### src/rtl/decode_pkg.sv
// Shared constants for the decode-stage scoreboard.
// Register-file geometry and default pending-write counter width.
package decode_pkg;

    localparam int REG_NUM   = 32;
    localparam int REG_IDX_W = 5;
    localparam int CNT_W_DEF = 2;

    localparam logic [REG_IDX_W-1:0] ZERO_REG = '0;

endpackage

### src/rtl/sb_counter.sv
// Per-register pending-write counter.
// Ports: clk, rstn, inc (issue), dec (writeback), clr (flush),
//        cnt (current count), err (writeback seen with count at zero).
module sb_counter #(
    parameter int CNT_W = 2
) (
    input  logic             clk,
    input  logic             rstn,
    input  logic             inc,
    input  logic             dec,
    input  logic             clr,
    output logic [CNT_W-1:0] cnt,
    output logic             err
);

    // An underflowing writeback is flagged but the count holds at zero.
    // A flush overrides everything, including the error.
    always_comb begin
        err = dec & ~inc & ~clr & (cnt == '0);
    end

    always_ff @(posedge clk or negedge rstn) begin
        if (!rstn) begin
            cnt <= '0;
        end else if (clr) begin
            cnt <= '0;
        end else if (inc & ~dec) begin
            cnt <= cnt + 1'b1;
        end else if (dec & ~inc & (cnt != '0)) begin
            cnt <= cnt - 1'b1;
        end
    end

endmodule

### src/rtl/decode_scoreboard.sv
// Decode issue/stall controller: tracks in-flight GPR writes and holds decode on hazards.
// Ports: decode handshake (dec_valid/dec_ready), operand indices, execute handshake
//        (ex_ready/ex_valid), writeback (rd_wb_index/rd_we), flush,
//        status busy_mask, sticky sb_err, saturating stall_cycles.
module decode_scoreboard
    import decode_pkg::*;
#(
    parameter int CNT_W  = CNT_W_DEF,
    parameter int PERF_W = 32
) (
    input  logic                 clk,
    input  logic                 rstn,
    input  logic                 dec_valid,
    output logic                 dec_ready,
    input  logic [REG_IDX_W-1:0] rj_index,
    input  logic                 rj_used,
    input  logic [REG_IDX_W-1:0] rk_index,
    input  logic                 rk_used,
    input  logic [REG_IDX_W-1:0] rd_index,
    input  logic                 rd_write,
    input  logic                 ex_ready,
    output logic                 ex_valid,
    input  logic [REG_IDX_W-1:0] rd_wb_index,
    input  logic                 rd_we,
    input  logic                 flush,
    output logic [REG_NUM-1:0]   busy_mask,
    output logic                 sb_err,
    output logic [PERF_W-1:0]    stall_cycles
);

    localparam logic [CNT_W-1:0] CNT_MAX = '1;

    logic [CNT_W-1:0]   cnt [REG_NUM];
    logic [REG_NUM-1:0] err_vec;
    logic               rj_haz;
    logic               rk_haz;
    logic               rd_haz;
    logic               haz;
    logic               issue;

    // r0 is hard-wired: never busy, never in error.
    assign cnt[0]       = '0;
    assign err_vec[0]   = 1'b0;
    assign busy_mask[0] = 1'b0;

    for (genvar r = 1; r < REG_NUM; r++) begin : g_cnt
        logic inc;
        logic dec;

        assign inc = issue & rd_write & (rd_index == REG_IDX_W'(r));
        assign dec = rd_we & (rd_wb_index == REG_IDX_W'(r));

        sb_counter #(
            .CNT_W (CNT_W)
        ) u_cnt (
            .clk  (clk),
            .rstn (rstn),
            .inc  (inc),
            .dec  (dec),
            .clr  (flush),
            .cnt  (cnt[r]),
            .err  (err_vec[r])
        );

        assign busy_mask[r] = (cnt[r] != '0);
    end

    // Hazards look only at registered counts: a writeback in the same
    // cycle does not release a waiting reader until the next cycle.
    always_comb begin
        rj_haz = rj_used & (rj_index != ZERO_REG) & (cnt[rj_index] != '0);
        rk_haz = rk_used & (rk_index != ZERO_REG) & (cnt[rk_index] != '0);
        rd_haz = rd_write & (rd_index != ZERO_REG) & (cnt[rd_index] == CNT_MAX);
        haz    = rj_haz | rk_haz | rd_haz;
    end

    // Nothing issues while reset is held.
    assign dec_ready = ~haz & ex_ready & ~flush & rstn;
    assign issue     = dec_valid & dec_ready;
    assign ex_valid  = issue;

    always_ff @(posedge clk or negedge rstn) begin
        if (!rstn) begin
            sb_err <= 1'b0;
        end else if (|err_vec) begin
            sb_err <= 1'b1;
        end
    end

    always_ff @(posedge clk or negedge rstn) begin
        if (!rstn) begin
            stall_cycles <= '0;
        end else if (dec_valid & ex_ready & haz & ~flush & ~(&stall_cycles)) begin
            stall_cycles <= stall_cycles + 1'b1;
        end
    end

endmodule

### config.mk
export PLATFORM = ihp-sg13g2
export DESIGN_NAME = decode_scoreboard
export DESIGN_NICKNAME = d
export VERILOG_FILES = /design/src/rtl/decode_pkg.sv /design/src/rtl/sb_counter.sv /design/src/rtl/decode_scoreboard.sv
export SDC_FILE = /design/constraint.sdc
export NUM_CORES = 1
export LEC_CHECK = 0
export ABC_AREA = 1
export BUFFER_PORTS_ARGS = -buffer_cell sg13g2_buf_2
export CORE_MARGIN = 20
export CORE_UTILIZATION = 40
export DETAILED_ROUTE_END_ITERATION = 8
export GPL_ROUTABILITY_DRIVEN = 0
export HOLD_SLACK_MARGIN = 0.05
export PLACE_DENSITY = 0.58
export SETUP_SLACK_MARGIN = 0.5
export SYNTH_ARGS = -nofsm -noshare
export SYNTH_HDL_FRONTEND = slang
export SYNTH_SLANG_ARGS = --single-unit
### constraint.sdc
create_clock -name clk -period 3.3 [get_ports clk]
set_input_delay 0.33 -clock clk [delete_from_list [all_inputs] [get_ports clk]]
set_output_delay 0.33 -clock clk [all_outputs]
set_load 0.03 [all_outputs]
# --- After elaboration in Yosys (flattened, before gate mapping) ---
# Index checks and enable logic that the tools add are counted.
totals:
  word_cells: 666
  mem_bits_ro: 0
  ram_bits: 0
  in_bits: 29
  n_memories: 0
  latch_bits: 0
  out_inout_bits: 67
  reg_bits: 95
classes:
  add_sub_neg: 63
  div: 0
  bitwise_logic: 302
  reduce_logical: 100
  n_eq_ne: 63
  n_shift: 0
  magnitude_cmp: 3
  n_mul: 0
  muxes: 102
ops:
  columns: ["op", "count"]
  rows:
  - ["AND 1 bit", 232]
  - ["two-way mux 2 bit", 99]
  - ["equality test 5 bit (second input constant)", 32]
  - ["nonzero test 3 bit", 31]
  - ["equality test 5 x 4 -> 1 bit (second input constant)", 16]
  - ["nonzero test 2 bit", 33]
  - ["NOT 1 bit", 65]
  - ["adder 2 x 1 -> 2 bit (second input constant)", 31]
  - ["logical NOT 2 bit", 31]
  - ["subtractor 2 x 1 -> 2 bit (second input constant)", 31]
  - ["equality test 5 x 3 -> 1 bit (second input constant)", 8]
  - ["adder 32 x 1 -> 32 bit (second input constant)", 1]
  - ["AND reduction 32 bit", 1]
  - ["OR reduction 31 bit", 1]
  - ["binary-select mux 2 bit (select 5 bit)", 3]
  - ["equality test 5 x 2 -> 1 bit (second input constant)", 4]
  - [">= comparator 6 bit (second input constant)", 3]
  - ["NOT 5 -> 6 bit", 3]
  - ["nonzero test 5 bit", 3]
  - ["equality test 5 x 1 -> 1 bit (second input constant)", 2]
  - ["equality test 2 bit (second input constant)", 1]
  - ["OR 1 bit", 2]

# --- Longest topological paths before layout ---
# Gate-level depths: netlist of run 1.
logic_depth:
  word_depth: 21
  mapped_depth: 25
  ltp_nobuf: 22

# --- Cells and area by module ---
# Synthesis of run 1 repeated with hierarchy kept, for this count alone.
hier_totals:
  cells_unflattened: 1409
  area_unflattened_um2: 16446.0
by_module_without_submodules:
  columns: ["module", "cells_per_inst", "seq_area_each_um2", "area_each_um2", "n_inst"]
  rows:
  - ["sb_counter", 27, 98.0, 319.3, 31]
  - ["decode_scoreboard", 572, 1616.6, 6546.6, 1]

# --- Worst setup path before layout of run 1 ---
# Ideal clock, no wire load.
synth_timing:
  path_type: "reg-to-reg"
  start: "register stall_cycles[0]"
  end: "register stall_cycles[25]"
  t_required_ns: 3.180
  arrival_ns: 2.104
  path_stages_with_launch: 17
  setup_slack_ns: 1.076
  path_buffers: 1
  period_less_slack_ns: 2.224
  setup_time_ns: 0.120
  path_cell_list: "dfrbpq_1 > nand3_1 > nor3_2 > nand3_1 > nor2_2 > nand4_1 > nor4_2 > nand3_1 > nor4_2 > nand2_2 > nor2_2 > nand2_2 > inv_4 > nor2_2 > buf_8 > nand3_1 > nor2b_2"
synth_via:
  elab_chain_cells: 3
  word_cells_on_any_way: 4
  cone_classes: "add/sub (1); bitwise (2); reduce/logical (1)"
synth_rtl:
  columns: ["item", "line", "text"]
  rows:
  - ["start, declared", "decode_scoreboard.sv:28", "output logic [PERF_W-1:0] stall_cycles"]
  - ["start signal, assigned", "decode_scoreboard.sv:94", "stall_cycles <= stall_cycles + 1'b1;"]
  - ["parallel branches: the longest is 3 deep, another holds adder 32 x 1 -> 32 bit", null, null]
# Parallel ways; which one is timed is not known.
# A chain may end at the register's enable or synchronous reset.

# --- Final worst setup path of run 1 ---
layout_timing:
  start: "register stall_cycles[0]"
  end: "register stall_cycles[27]"
# Same word-level chain as after synthesis.

==> results of run 1 <==
critical path: cells and delay by family, from the launching register on:
| kind | cells | cell delay (ns) |
|---|---|---|
| flip-flops | 1 | 0.23 |
| AO/OA/AOI/OAI | 1 | 0.06 |
| AND/OR/NAND/NOR | 9 | 1.41 |
| buffers and inverters | 11 | 0.87 |
cell type report:
type                            count  share of cell area, %
Multi-Input combinational cell    851                   49.2
Timing Repair Buffer              179                   9.68
Clock buffer                       17                   4.89
Inverter                          159                   5.74
Clock inverter                      1                 0.0355
Tie cell                            1                 0.0474
Sequential cell                    95                   30.4
metal layers:
metal | up-vias | global-route usage, % | share of wire, %
Metal1 | 4058 | - | -
Metal2 | 3618 | 22.7 | 47
Metal3 | 249 | 17.1 | 47
Metal4 | 5 | 0.415 | 5.6
Metal5 | - | 0 | 0.13
power groups by stage:
stage / logic, mW / registers (mW) / clock network (mW)
2_1_floorplan: 0.405 / 1.80 / 0
3_3_place_gp: 0.684 / 1.79 / 0
3_5_place_dp: 0.689 / 1.79 / 0
4_1_cts: 0.692 / 1.78 / 1.11
5_1_grt: 0.768 / 1.80 / 1.16
6_report: 0.697 / 1.78 / 1.10
worst paths after layout:
kind,from,to,slack [ns],cells after the start
setup / recovery,stall_cycles[0]$_DFFE_PN0P_,stall_cycles[27]$_DFFE_PN0P_,0.62,21
hold / removal,stall_cycles[11]$_DFFE_PN0P_,stall_cycles[11]$_DFFE_PN0P_,0.29,1
setup reg to reg,stall_cycles[0]$_DFFE_PN0P_,stall_cycles[27]$_DFFE_PN0P_,0.62,21
hold reg to reg,stall_cycles[11]$_DFFE_PN0P_,stall_cycles[11]$_DFFE_PN0P_,0.29,1
max in group asynchronous,rstn,g_cnt[1].u_cnt.cnt[1]$_DFFE_PN0P_,1.97,5
min in group asynchronous,rstn,sb_err$_DFFE_PN0P_,0.53,2
logic make-up after synthesis:
group                  count (synthesis)
AND/OR/NAND/NOR                      649
AO/OA/AOI/OAI                        148
XOR/XNOR                              54
other                                  1
flip-flops                            95
buffers and inverters                186
cells in the mapped netlist (2+ instances only):
library cell,n
dfrbpq_1,95
buf_2,3
inv_1,157
and2_1,6
a21oi_1,31
nand3_1,176
nand2_1,167
a22oi_1,11
nand2_2,3
inv_4,2
nor3_1,12
nor2_1,221
nor4_2,2
buf_1,22
nor2b_1,12
nand4_1,3
or2_1,8
o21ai_1,106
nor2_2,3
xnor2_1,45
nand2b_1,13
nand3b_1,17
xor2_1,9
nor3_2,3
cells in the final DEF, fill, tap and decap left out, drive strengths merged, types with 15 or more instances in the layout:
cell type and count:
nor2 224, buf 196, nand3 176, nand2 170
inv 160, o21ai 106, dfrbpq 95, xnor2 45
a21oi 31, nand3b 17, nor3 15
sequential cells by signal, summed over array words and instances (netlist names):
| name | count |
|---|---|
| stall_cycles | 32 |
| g_cnt.u_cnt.cnt | 62 |
| sb_err | 1 |
through the flow:
| step | instances | hold slack, ns |
|---|---|---|
| after detailed placement | 1256 | 0.284 |
| after floorplan | 1133 | 0.296 |
| after global placement | 1256 | 0.281 |
| final | 1303 | 0.291 |
| after CTS | 1274 | 0.293 |
| after global routing | 1303 | 0.309 |
repair_timing:
action / CTS / global route
resized for setup: 4 / 18
setup endpoints to repair: 2 / 84
setup buffers: 0 / 29
pin swaps: 0 / 9
==> impl_results.md, run 1 <==
- Outcome: finished with violations
- Failing checks: max-fanout violations
- Final Power: about 3.6 mW
- Port Buffers: between 90 and 100
- Critical Path Max Stage Delay: about 0.25 ns
- Worst slew pin tran: approximately 0.44 ns
- Fmax: around 0.37 GHz
- Sequential share of power: ~50%
- LEAKAGE: about 1100 nW
- CTS Buffer Depth: 2
- Setup CP Type: register to register
- Via Count: ~7,900
- Setup-failing EPs final: 0
- Final core utilization: around 48%
- Synthesized area: ~13,000 sq um
- Worst path slowest cell: nor4_2
- Syn avg cell area: 11.7 sq um
- Maximum vdd drop: 5000 uV
- XOR/XNOR Fraction of Synth Area: just under 6%
- Detailed placement HPWL: ~30,000 um
- Diodes inserted: 0
- Gr usage total: about a tenth
- Area delta synth->final: 15.8%
- Antenna violations before repair: 0
- Post-route ant nets: 0
- Wirelength per Cell: 28.1 um
- Switch share: around 26%
- Synth Instances: roughly 1,100
- Clk sinks: 95
- Layout Skew: between 0.009 and 0.01 ns
- Initial DRC Count: 399
- Largest net degree at the start of global routing: 17
- # rows: 47
- Cell mode on critical path: buf_1
- Final TNS setup: 0 ns
- H-tree depth: 4
- Chip Width: approximately 220 um
- Place WS: 0.250 ns
- # nets final: between 1,000 and 1,500
- Vert. Die Dim: about 220 um
- Clk Latency, worst-skew pair: 0.30 ns
- Proportion of synthesized area in mux cells: 0%
- Critical Path AT: between 2 and 3 ns
- CP Launch Type: register
- Max cap viols: 0
- FF/Latch Area: around 4700 sq um
- Largest cells by area after synthesis: dfrbpq_1, nor2_1, nand3_1
- RSZ-0062 raised after global routing: false
- Synth area leader: dfrbpq_1
- Placed Area: roughly 14,000 sq um
- GRT overflow: 0
- Die area: between 40,000 and 50,000 sq um
- CP Capture Type: register
- Clock power share: 30.7%
- Hold crit path type: register to register
- Sw Pwr: about 0.92 mW
- Final hold vios: 0
- Gate power share: between 10% and 20%
- Root Driver: buf_8
- Post-synth top area share: a little over a third
- Cell Int Power: 2.66 mW
- Cell variety after synth: 30
- Vias/cell: between 6 and 7
- Tmin final: approximately 2.7 ns
- Syn. warnings: 1
- CTS Hold Buffers Added: 0
- Critical path fanouts, max: 5
- Routed Wire Length: about 37,000 um
- Crit-path cells: nand3_1 > nor3_2 > nand3_1 > buf_4 > nor2_2 > nand4_1 > buf_2 > nor4_2 > nand3_1 > nor4_2 > buf_1 > buf_1 > buf_1 > buf_1 > buf_1 > buf_1 > buf_1 > buf_1 > buf_1 > a21oi_1 > nor2b_1
- Initial core utilization: 41.0%
- Critical Path RT: between 3 and 4 ns
- DRC Markers: 0
- Wire length on Metal3: between 15,000 and 20,000 um
- First-pass GRT wire length: between 50,000 and 60,000 um
- Max Slew Vio Count: 0
- Worst-path clk slew: ~0.03 ns
- Std-Cell Core Area: 32,200 sq um
- Yosys reg bits: 95
- Syn Nets: 1,162
- Register area share after synthesis: a little over a third
- Multi-input gate area: about 7500 sq um
- Vias in the first global route: 7,760
- Compound-Gate Fraction of Synth Area: 10.3%
- Well Taps: 0
- First-pass detailed-route iteration total: 4
- Share of layout cells above drive strength 1: 11.4%
- I/O pin count: 96
- Most used DFF post-synth: dfrbpq_1
- CTS tree: done
- Pwr/cell area: 234 nW/um^2
- Filler cell count: 2,068
- Area share of and/or/nand/nor cells after synthesis: about two fifths
- Cell area after layout: 15,300 sq um
- Worst setup margin: 0.621 ns
- Worst rel slew slack: roughly 83%
- Final period util: between 80% and 90%
- CTS buffer count: 17
- Metal4 WL: about 2000 um
- Largest family of logic cells by synthesized area: simple AND/OR/NAND/NOR gates
- WL Metal2: 17,200 um
- Max-fanout violation count: 1
(Power assumes the default switching activity.)
==> inputs of run 2 (changes only) <==
==> constraint.sdc (replaced) <==
create_clock -name clk -period 2.65 [get_ports clk]
set_input_delay 0.265 -clock clk [delete_from_list [all_inputs] [get_ports clk]]
set_output_delay 0.265 -clock clk [all_outputs]
set_load 0.03 [all_outputs]
==> impl_results.md, run 2 (synthesis gave the netlist of run 1 again) <==
- Critical Path AT: 2.11 ns
- Diodes inserted: 0
- Final period util: 89.7%
- Final TNS setup: 0 ns
- Max cap viols: 0
- WL Metal2: 19,600 um
- First-pass GRT wire length: slightly below 60,000 um
- Largest net degree at the start of global routing: 17
- Worst rel slew slack: just under 90%
- CTS tree: done
- Top flop regs: g_cnt.u_cnt.cnt (62), stall_cycles (32), sb_err (1)
- CTS Hold Buffers Added: 0
- Critical Path Max Stage Delay: around 0.20 ns
- Hold crit path type: input pin to async pin
- Max-fanout violation count: 1
- Max Slew Vio Count: 0
- Final hold vios: 0
- Detailed placement HPWL: about 31,000 um
- Worst r2r dst: stall_cycles[7]$_DFFE_PN0P_
- Via Count: approximately 9,100
- Most common cell after layout, fill and taps aside: buf_1
- First-pass detailed-route iteration total: 5
- Final core utilization: around 56%
- Worst path slowest cell: dfrbpq_2
- Fmax: between 0.4 and 0.5 GHz
- Worst slew pin tran: approximately 0.31 ns
- Setup CP Type: register to output pin
- CTS buffer count: 17
- Largest register FFs: 62
- Critical path fanouts, max: 4
- DRC Markers: 0
- Initial core utilization: about 41%
- Chip Width: about 220 um
- Commonest non-fill, non-tap cells in the layout: buf_1, nand3_1, nor2_1, nand2_1, inv_1
- Filler cell count: 1,930
- GRT overflow: 0
- Crit-path cells: nor2_2 > buf_1 > nand2b_1 > nand3_1 > nand2_1 > nand2_1 > nand3_1 > nand2_1 > nor2_1 > nor2b_2 > nand3_1 > buf_1 > buf_1 > buf_1 > buf_1 > buf_1 > buf_2 > buf_8 > nor3_2 > buf_8
- Worst-path clk slew: 0.03 ns
- Root Driver: buf_8
- Gr usage total: approximately a tenth
- I/O pin count: between 90 and 100
- FF/Latch Area: 4740 sq um
- Tmin final: around 2.4 ns
- Die area: roughly 49,000 sq um
- Setup-failing EPs final: 0
- CP Launch Type: register
- Critical Path RT: 2.38 ns
- Wirelength per Cell: 26.8 um
- Std-Cell Core Area: roughly 32,000 sq um
- Layout Skew: 0.00736 ns
- Pwr/cell area: 274 nW/um^2
- Reg with most FFs: g_cnt.u_cnt.cnt
- Share of layout cells above drive strength 1: approximately 22%
- Antenna violations before repair: 0
- Reg-to-Reg Start: g_cnt[1].u_cnt.cnt[0]$_DFFE_PN0P_
- Vias/cell: ~5.9
- Initial DRC Count: 528
- Vias in the first global route: ~8,300
- Port Buffers: 94
- Clk Latency, worst-skew pair: around 0.3 ns
- Cell mode on critical path: buf_1
- CTS Buffer Depth: 2
- R2R setup slack: 0.31 ns
- LEAKAGE: about 1000 nW
- Wire length on Metal3: roughly 18,000 um
- # rows: 47
- Vert. Die Dim: about 220 um
- H-tree depth: 4
- Failing checks: max-fanout violations
- Routed Wire Length: about 41,000 um
- Outcome: finished with violations
- R2R cell count: 25
- Multi-input gate area: about 7800 sq um
- Clk sinks: between 90 and 100
- Post-route ant nets: 0
- Area delta synth->final: 35.7%
- Maximum vdd drop: between 8000 and 9000 uV
- RSZ-0062 raised after global routing: true
- Well Taps: 0
- CP Capture Type: output pin
- # nets final: between 1,500 and 2,000
- Metal4 WL: between 3000 and 4000 um
[run 2: changes by cell type in the layout (fill, tap and decap cells not counted), moves of 8 or more]
cell	previous run	this run
nor3_2	3	11
nand2_2	6	20
dfrbpq_1	95	45
buf_2	97	122
inv_1	157	137
buf_1	81	265
nand2_1	164	150
inv_2	1	19
nor3_1	12	4
nor2_1	207	167
buf_8	1	22
nor2_2	17	57
dfrbpq_2	0	50
[run 2: metrics by stage]
| stage | cell area, sq um | cells | setup WS (ns) | hold WS, ns | power (mW) |
|---|---|---|---|---|---|
| after floorplan | 13200 | 1133 | 0.455 | 0.296 | 2.76 |
| after global placement | 14600 | 1289 | 0.0682 | 0.280 | 3.13 |
| after detailed placement | 14600 | 1289 | 0.0313 | 0.283 | 3.13 |
| after CTS | 16600 | 1441 | 0.415 | 0.217 | 4.76 |
| after global routing | 17900 | 1540 | 0.152 | 0.208 | 5.10 |
| final | 17900 | 1540 | 0.274 | 0.218 | 4.91 |
[run 2: repair_timing]
item	CTS	global route
setup buffers	120	99
pin swaps	42	81
gates resized for setup	93	134
endpoints found under the setup margin	95	98
[run 2: area by class of cell]
class / count / share of cell area, %
Clock buffer: 31 / 4.74
Clock inverter: 1 / 0.0303
Inverter: 159 / 5.18
Multi-Input combinational cell: 851 / 43.7
Sequential cell: 95 / 26.4
Tie cell: 1 / 0.0404
Timing Repair Buffer: 402 / 19.9
[run 2: worst max path at each step]
stage	start	endpoint	slack, ns	depth (start not counted)
after floorplan	stall_cycles[0]$_DFFE_PN0P_	stall_cycles[25]$_DFFE_PN0P_	0.46	16
after global placement	rj_index[2]	sb_err$_DFFE_PN0P_	0.07	25
after detailed placement	rj_index[0]	sb_err$_DFFE_PN0P_	0.03	25
after CTS	g_cnt[29].u_cnt.cnt[0]$_DFFE_PN0P_	sb_err$_DFFE_PN0P_	0.41	22
after global routing	g_cnt[1].u_cnt.cnt[0]$_DFFE_PN0P_	stall_cycles[11]$_DFFE_PN0P_	0.15	24
final	g_cnt[3].u_cnt.cnt[1]$_DFFE_PN0P_	dec_ready	0.27	20
[run 2: power by group]
part	internal, mW	switching [mW]	total, mW
sequential	2.14	0.102	2.24
combinational	0.481	0.715	1.20
clock	0.965	0.510	1.48
[run 2: critical path, delay by kind of cell, from the launching register on]
kind / cells / cell delay (ns)
buffers and inverters: 9 / 0.75
DFF: 1 / 0.20
and+or+nand+nor: 11 / 0.89
[run 2: metal layers]
layer	global-route usage [%]	up-vias	part of all wire [%]
Metal5	0	-	0.13
Metal4	0.695	4	8.0
Metal3	17.5	436	44
Metal2	25.4	4145	48
Metal1	-	4529	-
==> inputs of run 3 (changes only) <==
--- a/config.mk
+++ b/config.mk
@@ -8,12 +8,12 @@
 export ABC_AREA = 1
 export BUFFER_PORTS_ARGS = -buffer_cell sg13g2_buf_2
 export CORE_MARGIN = 20
-export CORE_UTILIZATION = 40
+export CORE_UTILIZATION = 52
 export DETAILED_ROUTE_END_ITERATION = 8
 export GPL_ROUTABILITY_DRIVEN = 0
 export HOLD_SLACK_MARGIN = 0.05
-export PLACE_DENSITY = 0.58
-export SETUP_SLACK_MARGIN = 0.5
+export PLACE_DENSITY = 0.73
+export SETUP_SLACK_MARGIN = 0.3
 export SYNTH_ARGS = -nofsm -noshare
 export SYNTH_HDL_FRONTEND = slang
 export SYNTH_SLANG_ARGS = --single-unit
==> constraint.sdc (replaced) <==
create_clock -name clk -period 2.65 [get_ports clk]
set_input_delay 0.1325 -clock clk [delete_from_list [all_inputs] [get_ports clk]]
set_output_delay 0.1325 -clock clk [all_outputs]
set_load 0.03 [all_outputs]
==> impl_results.md, run 3 (synthesis gave the netlist of run 1 again) <==
- Outcome: finished with violations
- Failing checks: max-fanout violations
- Via Count: between 8,000 and 9,000
- Final Power: around 4.5 mW
- Root Driver: buf_8
- Largest register FFs: 62
- Vert. Die Dim: 199 um
- Worst slew pin tran: between 0.3 and 0.4 ns
- Post-route ant nets: 0
- Largest net degree at the start of global routing: 17
- Max Slew Vio Count: 0
- Fmax: 0.435 GHz
- Routed Wire Length: ~35,000 um
- Worst r2r dst: stall_cycles[15]$_DFFE_PN0P_
- Std-Cell Core Area: about 25,000 sq um
- Max-fanout violation count: 1
- # rows: just over 40
- Most common cell after layout, fill and taps aside: nor2_1
- Clk sinks: 95
- Filler cell count: around 1,400
- CP Launch Type: register
- Well Taps: 0
- CTS Hold Buffers Added: 0
- Share of layout cells above drive strength 1: 17.2%
- Final period util: 86.7%
- CTS tree: done
- Reg-to-Reg Start: stall_cycles[0]$_DFFE_PN0P_
- Top flop regs: g_cnt.u_cnt.cnt (62), stall_cycles (32), sb_err (1)
- DRC Markers: 0
- Place WS: roughly 0.063 ns
- Gr usage total: between 10% and 20%
- Tmin final: about 2.3 ns
- R2R setup slack: 0.35 ns
- # nets final: around 1,400
- Commonest non-fill, non-tap cells in the layout: nor2_1, nand3_1, nand2_1, inv_1, o21ai_1
- Cell mode on critical path: nand3_1
- Maximum vdd drop: between 9000 and 10,000 uV
- Chip Width: roughly 200 um
- Antenna violations before repair: 0
- Metal4 WL: 2670 um
- Critical path launch point: stall_cycles[0]$_DFFE_PN0P_
- H-tree depth: 4
- Max cap viols: 0
- Worst rel slew slack: 85.3%
- Critical path fanouts, max: 8
- Area delta synth->final: 20.1%
- Crit-path cells: nand3_1 > nor3_2 > nand3_1 > nor2_2 > nand4_1 > nor4_2 > nand3_1 > nor4_2 > nand2_2 > nor2_2 > nand2_2 > inv_4 > nor2_2 > buf_8 > nand3_1 > xnor2_1
- R2R cell count: 16
- Die area: 39,800 sq um
- Reg with most FFs: g_cnt.u_cnt.cnt
- Critical Path RT: between 2 and 3 ns
- Diodes inserted: 0
- WL Metal2: approximately 17,000 um
- Setup-failing EPs final: 0
- GRT overflow: 0
- Setup CP Type: register to register
- First-pass detailed-route iteration total: 5
- Hold crit path type: input pin to async pin
- Initial DRC Count: around 630
- Detailed placement HPWL: around 29,000 um
- Critical Path AT: between 2 and 2.5 ns
- CTS buffer count: 17
- Layout Skew: 0.0117 ns
- Final TNS setup: 0 ns
- Wire length on Metal3: between 15,000 and 20,000 um
- CP Capture Type: register
- Pwr/cell area: ~290 nW/um^2
- I/O pin count: 96
- Critical Path Max Stage Delay: around 0.24 ns
- Clk Latency, worst-skew pair: around 0.31 ns
- Worst-path clk slew: 0.03 ns
- Worst setup margin: between 0.3 and 0.4 ns
- CTS Buffer Depth: 2
- Vias in the first global route: just under 8,000
- Final hold vios: 0
- Vias/cell: between 6 and 7
- First-pass GRT wire length: between 50,000 and 60,000 um
- LEAKAGE: 612 nW
- RSZ-0062 raised after global routing: true
- Worst path slowest cell: nor4_2
- Initial core utilization: 53.7%
- Port Buffers: 94
- Wirelength per Cell: ~26 um
-- run 3: changes by cell type in the layout (fill, tap and decap cells not counted), moves of 16 or more --
cell / previous run / this run
dfrbpq_2: 50 / 19
dfrbpq_1: 45 / 76
buf_8: 22 / 6
nor2_2: 57 / 36
buf_1: 265 / 105
buf_2: 122 / 102
nor2_1: 167 / 188
-- run 3: area by class of cell --
type / instances / area, sq um / area share, %
Multi-Input combinational cell: 851 / 7700 / 48.5
Sequential cell: 95 / 4690 / 29.5
Timing Repair Buffer: 213 / 1820 / 11.5
Inverter: 159 / 905 / 5.70
Clock buffer: 17 / 749 / 4.72
Tie cell: 1 / 7.26 / 0.0457
Clock inverter: 1 / 5.44 / 0.0343
-- run 3: power breakdown --
group          switching, mW  internal, mW
clock                  0.445         0.905
sequential             0.102          2.12
combinational          0.612         0.343
-- run 3: timing repair --
item                                   CTS  global route
setup endpoints to repair               74            87
pin swaps                                3            34
resized for setup                        8            92
setup buffers                            4            48
cloned                                   0             0
endpoints found under the hold margin    0             0
-- run 3: stage by stage --
stage          instances  cell area, sq um  hold WS [ns]  utilization (%)
6_report            1337             15900        0.0574             64.5
3_3_place_gp        1267             14400         0.281             58.4
3_5_place_dp        1267             14400         0.286             58.4
2_1_floorplan       1133             13200         0.230                -
5_1_grt             1337             15900        0.0553             64.5
4_1_cts             1289             15200        0.0517             61.7
-- run 3: critical path, delay by kind of cell, from the launching register on --
family	cells	cell delay (ns)
XOR/XNOR	1	0.09
buffers and inverters	2	0.15
flip-flops	1	0.18
AND/OR/NAND/NOR	13	1.75
-- run 3: worst max-delay path by stage --
| stage | to | cells past startpoint |
|---|---|---|
| after floorplan | stall_cycles[25]$_DFFE_PN0P_ | 16 |
| after global placement | sb_err$_DFFE_PN0P_ | 24 |
| after detailed placement | sb_err$_DFFE_PN0P_ | 21 |
| after CTS | sb_err$_DFFE_PN0P_ | 22 |
| after global routing | stall_cycles[15]$_DFFE_PN0P_ | 16 |
| final | stall_cycles[15]$_DFFE_PN0P_ | 16 |
-- run 3: layer usage --
metal   vias to the layer above  share of wire (%)  GRT usage, %
Metal5                        -               0.38        0.0620
Metal4                       17                7.6         0.450
Metal3                      408                 44          18.8
Metal2                     3725                 48          28.4
Metal1                     4130                  -             -
